$ cat config.mk
export PLATFORM = asap7
export DESIGN_NAME = frame_writer
export DESIGN_NICKNAME = d
export VERILOG_FILES = /design/src/rtl/frame_pkg.sv /design/src/rtl/edge_detect.sv /design/src/rtl/frame_writer.sv
export SDC_FILE = /design/constraint.sdc
export NUM_CORES = 1
export LEC_CHECK = 0
export BUFFER_PORTS_ARGS = -buffer_cell BUFx2_ASAP7_75t_R
export CORE_MARGIN = 0.5
export CORE_UTILIZATION = 60
export CORNER = TC
export CTS_CLUSTER_SIZE = 30
export DETAILED_ROUTE_END_ITERATION = 10
export GPL_TIMING_DRIVEN = 0
export PLACE_DENSITY = 0.83
export SLEW_MARGIN = 20
export SYNTH_ARGS = -nofsm -noshare
export SYNTH_HDL_FRONTEND = slang
export SYNTH_HIERARCHICAL = 1
export SYNTH_MINIMUM_KEEP_SIZE = 0
export SYNTH_SLANG_ARGS = --single-unit
$ cat constraint.sdc
# times in ps, capacitances in fF
create_clock -name clk -period 970 [get_ports clk]
set_clock_uncertainty 10 [all_clocks]
set_input_delay 0 -clock clk [delete_from_list [all_inputs] [get_ports clk]]
set_output_delay 0 -clock clk [all_outputs]
set_load 2 [all_outputs]
$ cat src/rtl/frame_pkg.sv
`default_nettype none
// ----------------------------------------------------------------------------
// frame_pkg : shared state encoding and default geometry for frame_writer. Rev 1.0
// ----------------------------------------------------------------------------
package frame_pkg;

  typedef enum logic [1:0] {
    IDLE    = 2'd0,
    CAPTURE = 2'd1,
    DONE    = 2'd2
  } state_t;

  localparam int DEF_H_PIXELS = 320;
  localparam int DEF_V_LINES  = 240;
  localparam int DEF_ADDR_W   = 17;

endpackage
`default_nettype wire

$ cat src/rtl/edge_detect.sv
`default_nettype none
// ----------------------------------------------------------------------------
// edge_detect : registers a level and flags its rising/falling transitions. Rev 1.0
// ----------------------------------------------------------------------------
module edge_detect (
  input  logic clk,
  input  logic reset,
  input  logic sig,
  output logic rise,
  output logic fall
);

  logic sig_q;
  logic sig_d;

  always_comb begin
    sig_d = sig;
  end

  always_ff @(posedge clk) begin
    if (reset) begin
      sig_q <= 1'b0;
    end else begin
      sig_q <= sig_d;
    end
  end

  assign rise = sig & ~sig_q;
  assign fall = ~sig & sig_q;

endmodule
`default_nettype wire

$ cat src/rtl/frame_writer.sv
`default_nettype none
// ----------------------------------------------------------------------------
// frame_writer : packs RGB565 camera bytes into pixels and writes one frame. Rev 1.0
// ----------------------------------------------------------------------------
module frame_writer
  import frame_pkg::*;
#(
  parameter int H_PIXELS = DEF_H_PIXELS,
  parameter int V_LINES  = DEF_V_LINES,
  parameter int ADDR_W   = DEF_ADDR_W
) (
  input  logic              clk,
  input  logic              reset,
  input  logic              latch,
  input  logic              href,
  input  logic              byte_valid,
  input  logic [7:0]        din,
  output logic              wr_en,
  output logic [ADDR_W-1:0] wr_addr,
  output logic [15:0]       wr_data,
  output logic              frame_done,
  output logic [ADDR_W-1:0] pixel_count,
  output logic              overflow
);

  localparam int COL_W        = $clog2(H_PIXELS + 1);
  localparam int LINE_W       = $clog2(V_LINES + 1);
  localparam int FRAME_PIXELS = H_PIXELS * V_LINES;
  localparam logic [ADDR_W-1:0] MAX_COUNT =
    (FRAME_PIXELS >= (1 << ADDR_W)) ? {ADDR_W{1'b1}} : ADDR_W'(FRAME_PIXELS);

  logic latch_rise, latch_fall;
  logic href_rise, href_fall;

  edge_detect u_latch_edge (
    .clk   (clk),
    .reset (reset),
    .sig   (latch),
    .rise  (latch_rise),
    .fall  (latch_fall)
  );

  edge_detect u_href_edge (
    .clk   (clk),
    .reset (reset),
    .sig   (href),
    .rise  (href_rise),
    .fall  (href_fall)
  );

  state_t              state_q, state_d;
  logic                armed_q, armed_d;
  logic                phase_q, phase_d;
  logic [7:0]          hi_q, hi_d;
  logic [COL_W-1:0]    col_q, col_d;
  logic [LINE_W-1:0]   line_q, line_d;
  logic [ADDR_W-1:0]   base_q, base_d;
  logic [ADDR_W-1:0]   count_q, count_d;
  logic                overflow_q, overflow_d;
  logic                wr_en_q, wr_en_d;
  logic [ADDR_W-1:0]   wr_addr_q, wr_addr_d;
  logic [15:0]         wr_data_q, wr_data_d;

  logic in_capture;
  logic phase_now;
  logic accept;

  always_comb begin
    state_d    = state_q;
    armed_d    = armed_q | ~latch;
    phase_d    = phase_q;
    hi_d       = hi_q;
    col_d      = col_q;
    line_d     = line_q;
    base_d     = base_q;
    count_d    = count_q;
    overflow_d = overflow_q;
    wr_en_d    = 1'b0;
    wr_addr_d  = wr_addr_q;
    wr_data_d  = wr_data_q;

    in_capture = (state_q == CAPTURE);
    phase_now  = href_rise ? 1'b0 : phase_q;
    // The closing byte of a pixel still lands on the cycle latch drops.
    accept     = in_capture && href && byte_valid &&
                 (latch || (latch_fall && phase_now));

    case (state_q)
      IDLE: begin
        // armed_q blocks a latch that was already high when reset released.
        if (latch_rise && armed_q) begin
          state_d    = CAPTURE;
          phase_d    = 1'b0;
          col_d      = '0;
          line_d     = '0;
          base_d     = '0;
          count_d    = '0;
          overflow_d = 1'b0;
        end
      end
      CAPTURE: begin
        if (latch_fall) begin
          state_d = DONE;
        end
      end
      DONE: begin
        state_d = IDLE;
      end
      default: begin
        state_d = IDLE;
      end
    endcase

    if (in_capture && href_rise) begin
      phase_d = 1'b0;
    end

    if (accept) begin
      if (!phase_now) begin
        hi_d    = din;
        phase_d = 1'b1;
      end else begin
        phase_d = 1'b0;
        if ((col_q < COL_W'(H_PIXELS)) && (line_q < LINE_W'(V_LINES))) begin
          wr_en_d   = 1'b1;
          wr_addr_d = base_q + ADDR_W'(col_q);
          wr_data_d = {hi_q, din};
          if (count_q != MAX_COUNT) begin
            count_d = count_q + ADDR_W'(1);
          end
        end else begin
          overflow_d = 1'b1;
        end
        if (col_q < COL_W'(H_PIXELS)) begin
          col_d = col_q + COL_W'(1);
        end
      end
    end

    // A line closes only if it produced at least one pixel; a lone odd byte is dropped.
    if (in_capture && href_fall) begin
      phase_d = 1'b0;
      if (col_q != '0) begin
        col_d = '0;
        if (line_q < LINE_W'(V_LINES)) begin
          line_d = line_q + LINE_W'(1);
          base_d = base_q + ADDR_W'(H_PIXELS);
        end
      end
    end
  end

  always_ff @(posedge clk) begin
    if (reset) begin
      state_q    <= IDLE;
      armed_q    <= 1'b0;
      phase_q    <= 1'b0;
      hi_q       <= '0;
      col_q      <= '0;
      line_q     <= '0;
      base_q     <= '0;
      count_q    <= '0;
      overflow_q <= 1'b0;
      wr_en_q    <= 1'b0;
      wr_addr_q  <= '0;
      wr_data_q  <= '0;
    end else begin
      state_q    <= state_d;
      armed_q    <= armed_d;
      phase_q    <= phase_d;
      hi_q       <= hi_d;
      col_q      <= col_d;
      line_q     <= line_d;
      base_q     <= base_d;
      count_q    <= count_d;
      overflow_q <= overflow_d;
      wr_en_q    <= wr_en_d;
      wr_addr_q  <= wr_addr_d;
      wr_data_q  <= wr_data_d;
    end
  end

  assign wr_en       = wr_en_q;
  assign wr_addr     = wr_addr_q;
  assign wr_data     = wr_data_q;
  assign frame_done  = (state_q == DONE);
  assign pixel_count = count_q;
  assign overflow    = overflow_q;

endmodule
`default_nettype wire

==> results_dict.tcl, run 1 <==
set metrics [dict create \
    outcome "finished, final reports clean" \
    cts_buffers 9 \
    p_per_area_nw_per_um2 2420 \
    vias_per_cell 7.01 \
    cpPeakStageDelay_ps 66 \
    nNetsFinal 709 \
    io_buffer_count 65 \
    cp_max_fo 10 \
    die_h_um 12.2 \
    avgSynthCellArea_um2 0.129 \
    std_cell_rows 41 \
    critPathSlowestCell "DFFHQNx1" \
    hold_class "input pin to flip-flop" \
    ys_warn_count 34 \
    ioPinCount 66 \
    worstSetupPathType "flip-flop to flip-flop" \
    grt_pass1_vias 5163 \
    core-area_um2 123 \
    drive_gt1_frac 0.436 \
    vias 5479 \
    dp_hpwl_um 1030 \
    seq_area_frac_synth 0.389 \
    ir_drop_mv 2.20 \
    fmax_mhz 2870 \
    tightest_slew_ps 109 \
    final.setup.tns_ps 0 \
    synthArstFlopShare 0 \
    required_ps 1012 \
    finalPower_uw 211 \
    crit_arrival_ps 391 \
    drv_cap 0 \
    htree_num_levels 3 \
    cts.hold.buffers_added 39 \
    initial_core_util 0.609 \
    relSlewSlack 0.661 \
    ys_ff_latch 100 \
    ys_types 38 \
    grt_first_pass_wirelength_um 2340 \
    area_delta_synth_final_pct 16.0 \
    slew_viol_final 0 \
    grtUsageTotal 0.121 \
    dr.pass1.iters 2 \
    grt_remaining_overflow 0 \
    tritoncts "built" \
    p_leak_nw 90.2 \
    antenna_left 0 \
    drc 0 \
    post_dp_cell_area_um2 82.1 \
    cts_buffer_depth 2 \
    synthFlopType "DFFHQNx1" \
    postCtsSetupRepairBufs 0 \
    dr.first_iter.drc_count 103 \
    hold_ws_ps 4.44 \
    syn_area_um2 75.0 \
    insertion_delay_ps 67 \
    critPathLaunchType "flip-flop" \
    cts_sinks 100 \
    finalSetupViolations 0 \
    drt-wirelength-per-cell_um 1.83 \
    fin_area_um2 87.0 \
    cts.repair.resized 0 \
    period_needed_ps 349 \
    cts_root_buf "BUFx4" \
    period_share 0.360 \
    hold_violations 0 \
    cts.clk_slew.worst_paths_ps 28 \
    syn_nets 594 \
    die_w_um 12.2 \
    end_kind "flip-flop" \
    crit_path_cell_trace "INVx2 > OR4x1 > OR3x1 > BUFx3 > BUFx3 > OR4x1 > AOI21x1" \
    netlist_instances 580 \
    rsz0062_at_grt "false" \
    grt_max_degree 16 \
    antennaDiodeCount 0 \
    die_area_um2 148 \
    drt-total-wl_um 1430 \
    place_congestion 0.524 \
]
-- worst paths after layout --
| check | from | endpoint | slack (ps) | depth (start not counted) |
|---|---|---|---|---|
| worst min register to register | wr_addr[4] | wr_addr[4] | 49 | 1 |
| worst max register to register | state_q[1] | pixel_count[2] | 621 | 7 |
| worst min-delay path | din[2] | hi_q[2] | 4 | 5 |
| worst max-delay path | state_q[1] | pixel_count[2] | 621 | 7 |
-- state kept, by name, indices dropped and copies added, names as in the netlist --
| name | count |
|---|---|
| base_q | 17 |
| pixel_count | 17 |
| wr_addr | 17 |
| wr_data | 16 |
| col_q | 9 |
| hi_q | 8 |
| line_q | 8 |
| state_q | 2 |
| armed_q | 1 |
| overflow | 1 |
| phase_q | 1 |
| u_href_edge/sig_q | 1 |
| u_latch_edge/sig_q | 1 |
| wr_en | 1 |
-- metrics by stage --
stage / setup slack, ps / util / instances
after floorplan: 647 / - / 580
after global placement: 630 / 0.667 / 727
after detailed placement: 627 / 0.667 / 727
after CTS: 623 / 0.707 / 782
after global routing: 615 / 0.707 / 782
final: 621 / 0.707 / 782
-- kinds of logic after synthesis --
group / after synthesis / synth area share
fa+ha+maj: 6 / 0.0115
simple gates: 213 / 0.266
xor+xnor: 32 / 0.0694
flops: 100 / 0.389
compound gates: 116 / 0.180
buf+inv: 113 / 0.0847
-- area by class of cell --
type	count	area, um^2
plain buffers	36	2.95
clock buffers	15	1.94
clock inverters	1	0.102
fillers	592	36.1
inverters	77	3.41
multi-input cells	367	39.5
flip-flops and latches	100	29.2
well taps	82	2.39
repair buffers	104	7.58
-- cell usage in the layout (no fill, tap or decap), drive strengths merged, types with 3 or more instances in the layout --
cell / n
AND2: 27
AND3: 17
AND4: 8
AND5: 5
AO21: 11
AO32: 5
AOI21: 17
BUF: 155
DFFHQN: 100
INV: 78
MAJ: 5
NAND2: 43
NOR2: 25
NOR3: 5
OA21: 12
OA211: 45
OA22: 3
OAI21: 17
OR2: 20
OR3: 42
OR4: 15
OR5: 6
XNOR2: 23
XOR2: 9
-- where the power goes --
group / internal, mW / total [mW] / switching, mW
combinational: 0.00458 / 0.0106 / 0.00592
sequential: 0.122 / 0.122 / 0.000455
clock: 0.0377 / 0.0782 / 0.0405
-- cells in the mapped netlist, types with 2 or more instances --
| cell type | instances | area share |
|---|---|---|
| OA211x2 | 45 | 0.070 |
| XNOR2x2 | 18 | 0.038 |
| NOR2x1 | 25 | 0.029 |
| AOI21x1 | 17 | 0.026 |
| XOR2x2 | 9 | 0.019 |
| AND2x4 | 4 | 0.0078 |
| NAND2x1 | 43 | 0.050 |
| INVx2 | 3 | 0.0023 |
| BUFx2 | 26 | 0.025 |
| AND2x2 | 23 | 0.027 |
| OR5x1 | 6 | 0.0093 |
| AND4x1 | 8 | 0.011 |
| AO32x1 | 5 | 0.0078 |
| AND5x1 | 5 | 0.0078 |
| BUFx6f | 2 | 0.0039 |
| OA22x2 | 3 | 0.0058 |
| OAI21x1 | 17 | 0.026 |
| NOR3x1 | 5 | 0.011 |
| OR3x1 | 39 | 0.045 |
| DFFHQNx1 | 100 | 0.39 |
| BUFx3 | 6 | 0.0070 |
| XNOR2x1 | 5 | 0.012 |
| AO21x1 | 11 | 0.013 |
| OR4x1 | 15 | 0.020 |
| OA21x2 | 12 | 0.016 |
| MAJx2 | 5 | 0.0087 |
| BUFx4f | 2 | 0.0031 |
| INVx1 | 74 | 0.043 |
| OR3x2 | 3 | 0.0041 |
| AND3x1 | 17 | 0.020 |
| OR2x2 | 20 | 0.023 |
-- per-layer routing --
| metal | GRT usage | vias up | wire length (um) |
|---|---|---|---|
| M6 | 0 | 0 | 0 |
| M4 | 0.0246 | 53 | 103 |
| M5 | 0.0320 | 0 | 35 |
| M3 | 0.255 | 280 | 739 |
| M2 | 0.274 | 2964 | 554 |
| M7 | 0 | - | 0 |
| M1 | - | 2182 | - |
-- critical path, delay by kind of cell (launching register included) --
family,cells,cell delay [ps]
simple gates,3,154
compound gates,1,13
buf+inv,3,89
flops,1,66
Power figures use the tool's default switching activity.
==> run 2, diff against run 1 <==
- ABC_AREA: unset -> 1
- PLACE_DENSITY: 0.83 -> 0.82
- clock period: 970 -> 330 ps (I/O delays scaled with it)
==> run 2 against run 1 <==
  * Combinational power grew to 4.0 times the previous value
  * Via count increased by 16%
  * Fmax rose by 7.1%
  * Area after synthesis grew 12%
  * Clock power grew to 3.0 times the previous value
  * Critical path depth grew 5
  * Routed wire length grew 21%
  * Critical path type unchanged
  * Critical endpoint is now wr_data[4]
  * Largest cell class unchanged
==> results_dict.tcl, run 2 <==
set metrics [dict create \
    ioPinCount 66 \
    seq_area_frac_synth 0.346 \
    synthFlopType "DFFHQNx1" \
    antenna_left 0 \
    avgSynthCellArea_um2 0.120 \
    rr_endpoint "wr_data[4]" \
    critPathLaunchType "flip-flop" \
    ys_types 35 \
    required_ps 376 \
    layout_commonest_cell "BUFx2" \
    slew_viol_final 0 \
    drive_gt1_frac 0.348 \
    relSlewSlack 0.732 \
    io_buffer_count 65 \
    area_delta_synth_final_pct 17.5 \
    reg2reg_from "u_href_edge/sig_q" \
    ys_warn_count 34 \
    insertion_delay_ps 68 \
    mostFrequentLayoutCells "BUFx2, INVx1, DFFHQNx1" \
    hold_ws_ps 3.39 \
    synth_top_area_share 0.346 \
    hold-path-endpoint "armed_q" \
    hold_start "latch" \
    cts.clk_slew.worst_paths_ps 31 \
    period_share 0.987 \
    post_dp_cell_area_um2 91.6 \
    grt_first_pass_wirelength_um 2710 \
    initial_core_util 0.616 \
    yosys.area.top_type "DFFHQNx1" \
    nFillCells 695 \
    whs_path_depth 6 \
    hold_class "input pin to flip-flop" \
    fmax_mhz 3070 \
    vias 6342 \
    drt-wirelength-per-cell_um 1.87 \
    grt_remaining_overflow 0 \
    outcome "finished, final reports clean" \
    grt_pass1_vias 5893 \
    p_leak_nw 98.5 \
    end_kind "flip-flop" \
    timing.reg2reg.setup_slack_ps 4 \
    period_needed_ps 326 \
    yosysMostFrequentCell "INVx1" \
    crit_arrival_ps 372 \
    die_area_um2 165 \
    fin_area_um2 99.0 \
    worstSetupPathType "flip-flop to flip-flop" \
    syn_area_um2 84.2 \
    dp_hpwl_um 1290 \
    grtUsageTotal 0.129 \
    rsz0062_at_grt "true" \
    grt_max_degree 18 \
    place_congestion 0.580 \
    antennaDiodeCount 0 \
    yosys-top-cells-area "DFFHQNx1, AOI21x1, NAND2x1, NOR2x1, INVx1" \
    cp_max_fo 8 \
    ys_ff_latch 100 \
    ir_drop_mv 3.68 \
    p_per_area_nw_per_um2 6390 \
    tritoncts "built" \
    htree_num_levels 3 \
    synthArstFlopShare 0 \
    nNetsFinal 850 \
    hold_violations 0 \
    vias_per_cell 6.84 \
    drt-total-wl_um 1730 \
    drv_cap 0 \
    syn_nets 716 \
    finalSetupViolations 0 \
    cts_buffers 9 \
    dr.first_iter.drc_count 114 \
    dr.pass1.iters 4 \
    cts_buffer_depth 2 \
    tightest_slew_ps 85.9 \
    die_w_um 12.8 \
    finalPower_uw 633 \
    cts_sinks 100 \
    cts_root_buf "BUFx4" \
    die_h_um 12.8 \
    worstRegToRegCells 12 \
    core-area_um2 137 \
    yosys-top-cells-count "INVx1, DFFHQNx1, NAND2x1, NOR2x1, AOI21x1" \
    drc 0 \
    netlist_instances 702 \
    std_cell_rows 43 \
]
-- run 2: changes by cell type after synthesis, moves of 8 or more --
cell     before  now
AND3x1       17   36
AO21x1       11   35
AOI21x1      17   57
BUFx2        26   18
INVx1        74  120
NAND2x1      43   67
NAND3x1       0   11
NOR2x1       25   65
OA211x2      45    9
OA21x2       12   48
OAI21x1      17   25
OR2x2        20    1
OR3x1        39    6
XNOR2x2      18    7
-- run 2: metrics by stage --
step                      cells  worst slack [ps]   util  setup TNS, ps
after floorplan             702             -2.63      -          -35.8
after global placement      853             -35.9  0.670          -1217
final                       927              4.24  0.724              0
after detailed placement    853             -39.5  0.670          -1366
after global routing        927             -2.90  0.724          -12.8
after CTS                   912            0.0467  0.711              0
-- run 2: worst max path at each step --
stage                       from             end  slack (ps)  depth (start not counted)
5_1_grt        u_href_edge/sig_q      wr_data[3]          -3                         12
6_report       u_href_edge/sig_q      wr_data[4]           4                         12
4_1_cts               state_q[0]     wr_data[14]        0.05                         11
3_3_place_gp   u_href_edge/sig_q     wr_addr[12]         -36                         12
2_1_floorplan  u_href_edge/sig_q  pixel_count[9]          -3                         12
3_5_place_dp   u_href_edge/sig_q     wr_addr[12]         -40                         12
-- run 2: timing repair --
| item | 4_1_cts | 5_1_grt |
|---|---|---|
| pin swaps | 3 | 4 |
| hold endpoints to repair | 33 | 1 |
| resized for setup | 3 | 19 |
| gates cloned | 0 | 3 |
| hold buffers | 37 | 1 |
| endpoints found under the setup margin | 50 | 43 |
| setup buffers | 6 | 11 |
-- run 2: cells by family after synthesis --
group / count (synthesis) / share of synthesized area
flip-flops: 100 / 0.346
adder cells (fa/ha/maj): 2 / 0.00398
buffers and inverters: 153 / 0.0914
AO/OA/AOI/OAI: 185 / 0.243
AND/OR/NAND/NOR: 240 / 0.274
XOR/XNOR: 22 / 0.0419
-- run 2: where the power goes --
| part | total, mW | leakage [nW] | switching, mW | internal, mW |
|---|---|---|---|---|
| clock | 0.233 | 2.65 | 0.132 | 0.101 |
| combinational | 0.0422 | 74.0 | 0.0236 | 0.0185 |
| sequential | 0.358 | 21.9 | 0.000827 | 0.357 |
| total | 0.633 | 98.5 | 0.156 | 0.476 |
-- run 2: layout make-up --
class                           count  area [um^2]  area share
Timing Repair Buffer              122         9.35      0.0944
Clock inverter                      5        0.671     0.00678
Inverter                          128         5.83      0.0589
Sequential cell                   100         29.2       0.295
Multi-Input combinational cell    449         47.4       0.479
Timing Repair inverter              1       0.0583    0.000589
Clock buffer                       11         1.56      0.0158
Tap cell                           86         2.51      0.0253
Buffer                             25         2.46      0.0249
-- run 2: routing by layer --
| layer | up-vias | global-route usage | wire length (um) |
|---|---|---|---|
| M1 | 2513 | - | - |
| M2 | 3375 | 0.280 | 616 |
| M3 | 379 | 0.280 | 904 |
| M4 | 75 | 0.0236 | 153 |
| M5 | 0 | 0.0420 | 58 |
| M6 | 0 | 0 | 0 |
| M7 | - | 0 | 0 |
-- run 2: worst max-delay path: stages, from the launching register on --
cell	delay [ps]
DFFHQNx1	62
AND2x4	23
INVx4	7
NAND2x2	13
INVx4	10
AOI21x1	20
NOR2x2	21
NAND2x2	21
NOR2x2	29
INVx4	26
BUFx6f	24
OA21x2	21
OA21x2	22
==> run 3, diff against run 2 <==
- CORE_UTILIZATION: 60 -> 54
- PLACE_DENSITY: 0.82 -> 0.9
- SYNTH_HIERARCHICAL: 1 -> unset
- SYNTH_MINIMUM_KEEP_SIZE: 0 -> unset
- clock period: 330 -> 280 ps (I/O delays scaled with it)
==> run 3 against run 2 <==
  * The flow now finishes with violations (setup timing)
  * Sequential power rose by 18%
  * Sequential share of layout area fell by 3.5 points
  * Core utilization fell by 0.84 points
  * Critical path type unchanged
==> results_dict.tcl, run 3 <==
set metrics [dict create \
    dr.pass1.iters 4 \
    cts_buffer_depth 2 \
    slew_viol_final 0 \
    area_delta_synth_final_pct 29.1 \
    fmax_mhz 3250 \
    yosys-top-cells-count "INVx1, DFFHQNx1, AOI21x1, NOR2x1, NAND2x1" \
    yosysMostFrequentCell "INVx1" \
    place_ws_ps -49.6 \
    dp.cells 889 \
    tightest_slew_ps 69.5 \
    vias 7422 \
    crit_arrival_ps 355 \
    seq_area_frac_synth 0.335 \
    outcome "finished, violations left" \
    synth_top_area_share 0.335 \
    std_cell_rows 46 \
    worstSetupPathType "flip-flop to flip-flop" \
    nNetsFinal 949 \
    synthFlopType "DFFHQNx1" \
    vias_per_cell 7.19 \
    cts_buffers 9 \
    hold_ws_ps 2.09 \
    initial_core_util 0.554 \
    wl_m2_um 720 \
    period_needed_ps 308 \
    cts_sinks 100 \
    mostFrequentLayoutCells "BUFx2, INVx1, DFFHQNx1" \
    die_w_um 13.7 \
    drt-total-wl_um 2310 \
    avgSynthCellArea_um2 0.119 \
    layout_commonest_cell "BUFx2" \
    core-area_um2 157 \
    die_area_um2 187 \
    cts_root_buf "BUFx4" \
    crit_family "simple AND/OR/NAND/NOR gates" \
    synthArstFlopShare 0 \
    netlist_instances 733 \
    critPathSlowestCell "DFFHQNx1" \
    required_ps 327 \
    insertion_delay_ps 70 \
    critPathLaunchType "flip-flop" \
    wl_m3_um 1250 \
    tritoncts "built" \
    grtUsageTotal 0.129 \
    finalPower_uw 753 \
    grt_pass1_vias 6419 \
    die_h_um 13.7 \
    yosys-top-cells-area "DFFHQNx1, AOI21x1, NOR2x1, NAND2x1, INVx1" \
    dr.first_iter.drc_count 181 \
    timing.reg2reg.setup_slack_ps -28 \
    yosys.area.top_type "DFFHQNx1" \
    drv_cap 0 \
    drt-wirelength-per-cell_um 2.23 \
    ys_ff_latch 100 \
    cpPeakStageDelay_ps 66 \
    drive_gt1_frac 0.394 \
    ys_warn_count 1 \
    violations "setup timing" \
    hold_class "input pin to flip-flop" \
    ys_types 35 \
    dp_hpwl_um 1310 \
    place_congestion 0.583 \
    ioPinCount 66 \
    antennaDiodeCount 0 \
    ir_drop_mv 3.86 \
    grt_remaining_overflow 0 \
    grt_first_pass_wirelength_um 3140 \
    p_per_area_nw_per_um2 6710 \
    finalSetupViolations 65 \
    crit_path_cell_trace "INVx3 > NAND2x2 > BUFx3 > OR3x1 > NOR2x2 > NAND2x2 > BUFx6f > BUFx6f > OAI21x1 > AND3x1" \
    htree_num_levels 3 \
    fin_util 0.716 \
    hold_violations 0 \
    worst_slack_ps -27.7 \
    drc 0 \
    antenna_left 0 \
    syn_nets 747 \
    rsz0062_at_grt "true" \
    relSlewSlack 0.783 \
    crit_buf_inv 4 \
    grt_max_degree 19 \
    syn_area_um2 87.0 \
    period_share 1.10 \
    stdcell_count 1032 \
    io_buffer_count 64 \
    cts.clk_slew.worst_paths_ps 34 \
    cp_max_fo 5 \
    p_leak_nw 124 \
    route.m4.wl_um 279 \
    end_kind "flip-flop" \
]
run 3: cell types whose count changed in the layout (fill, tap and decap cells not counted), moves of 7 or more:
cell / before / now
AOI21x1: 57 / 79
NOR2x2: 5 / 20
NAND2x2: 4 / 20
BUFx3: 15 / 61
NOR2x1: 65 / 56
AND2x2: 25 / 14
INVx1: 119 / 112
INVx2: 6 / 13
OAI21x1: 25 / 37
BUFx6f: 7 / 29
BUFx2: 120 / 127
NAND2x1: 67 / 54
AO21x1: 35 / 54
OA21x2: 48 / 16
run 3: through the flow:
stage	TNS [ps]	cell area (um^2)
finish	-802	112
detailed placement	-2120	95.1
global placement	-1874	95.1
floorplan	-429	87.7
CTS	-349	108
global route	-1215	112
run 3: cell type report:
type / instances / area [um^2]
Clock inverter: 5 / 1.21
Clock buffer: 11 / 1.43
Tap cell: 92 / 2.68
Multi-Input combinational cell: 472 / 51.8
Buffer: 30 / 3.46
Fill cell: 632 / 44.6
Sequential cell: 100 / 29.2
Timing Repair Buffer: 192 / 16.6
Inverter: 130 / 6.02
run 3: tightest hold or removal path: cells and delay by family:
kind                   cells  cell delay, ps
buffers and inverters      6              93
and+or+nand+nor            1               7
run 3: final timing paths:
path	startpoint	to	cells after the start
worst max-delay path	state_q[0]	base_q[7]	10
worst min-delay path	href	u_href_edge.sig_q	7
worst max register to register	state_q[0]	base_q[7]	10
worst min register to register	hi_q[7]	wr_data[15]	1
run 3: routing by layer:
metal / vias up / GRT usage / part of all wire
M4: 71 / 0.0263 / 0.12
M6: 0 / 0 / 0
M2: 3959 / 0.288 / 0.31
M5: 2 / 0.0354 / 0.024
M1: 2755 / - / -
M7: - / 0 / 0
M3: 635 / 0.274 / 0.54
run 3: kinds of logic after synthesis:
kind of cell | share of synthesized area
simple gates | 0.260
compound gates | 0.262
buf+inv | 0.0982
flops | 0.335
xor+xnor | 0.0405
fa+ha+maj | 0.00385
run 3: timing repair:
action,CTS,global route
cloned,6,2
pin swaps,40,44
resized for setup,63,32
endpoints found under the hold margin,56,0
setup buffers,43,35
endpoints found under the setup margin,81,83
hold buffers,45,0
run 3: where the power goes:
group	total, mW	internal, mW	switching (mW)
Sequential	0.422	0.421	0.00125
Clock	0.279	0.111	0.168
Combinational	0.0526	0.0221	0.0305
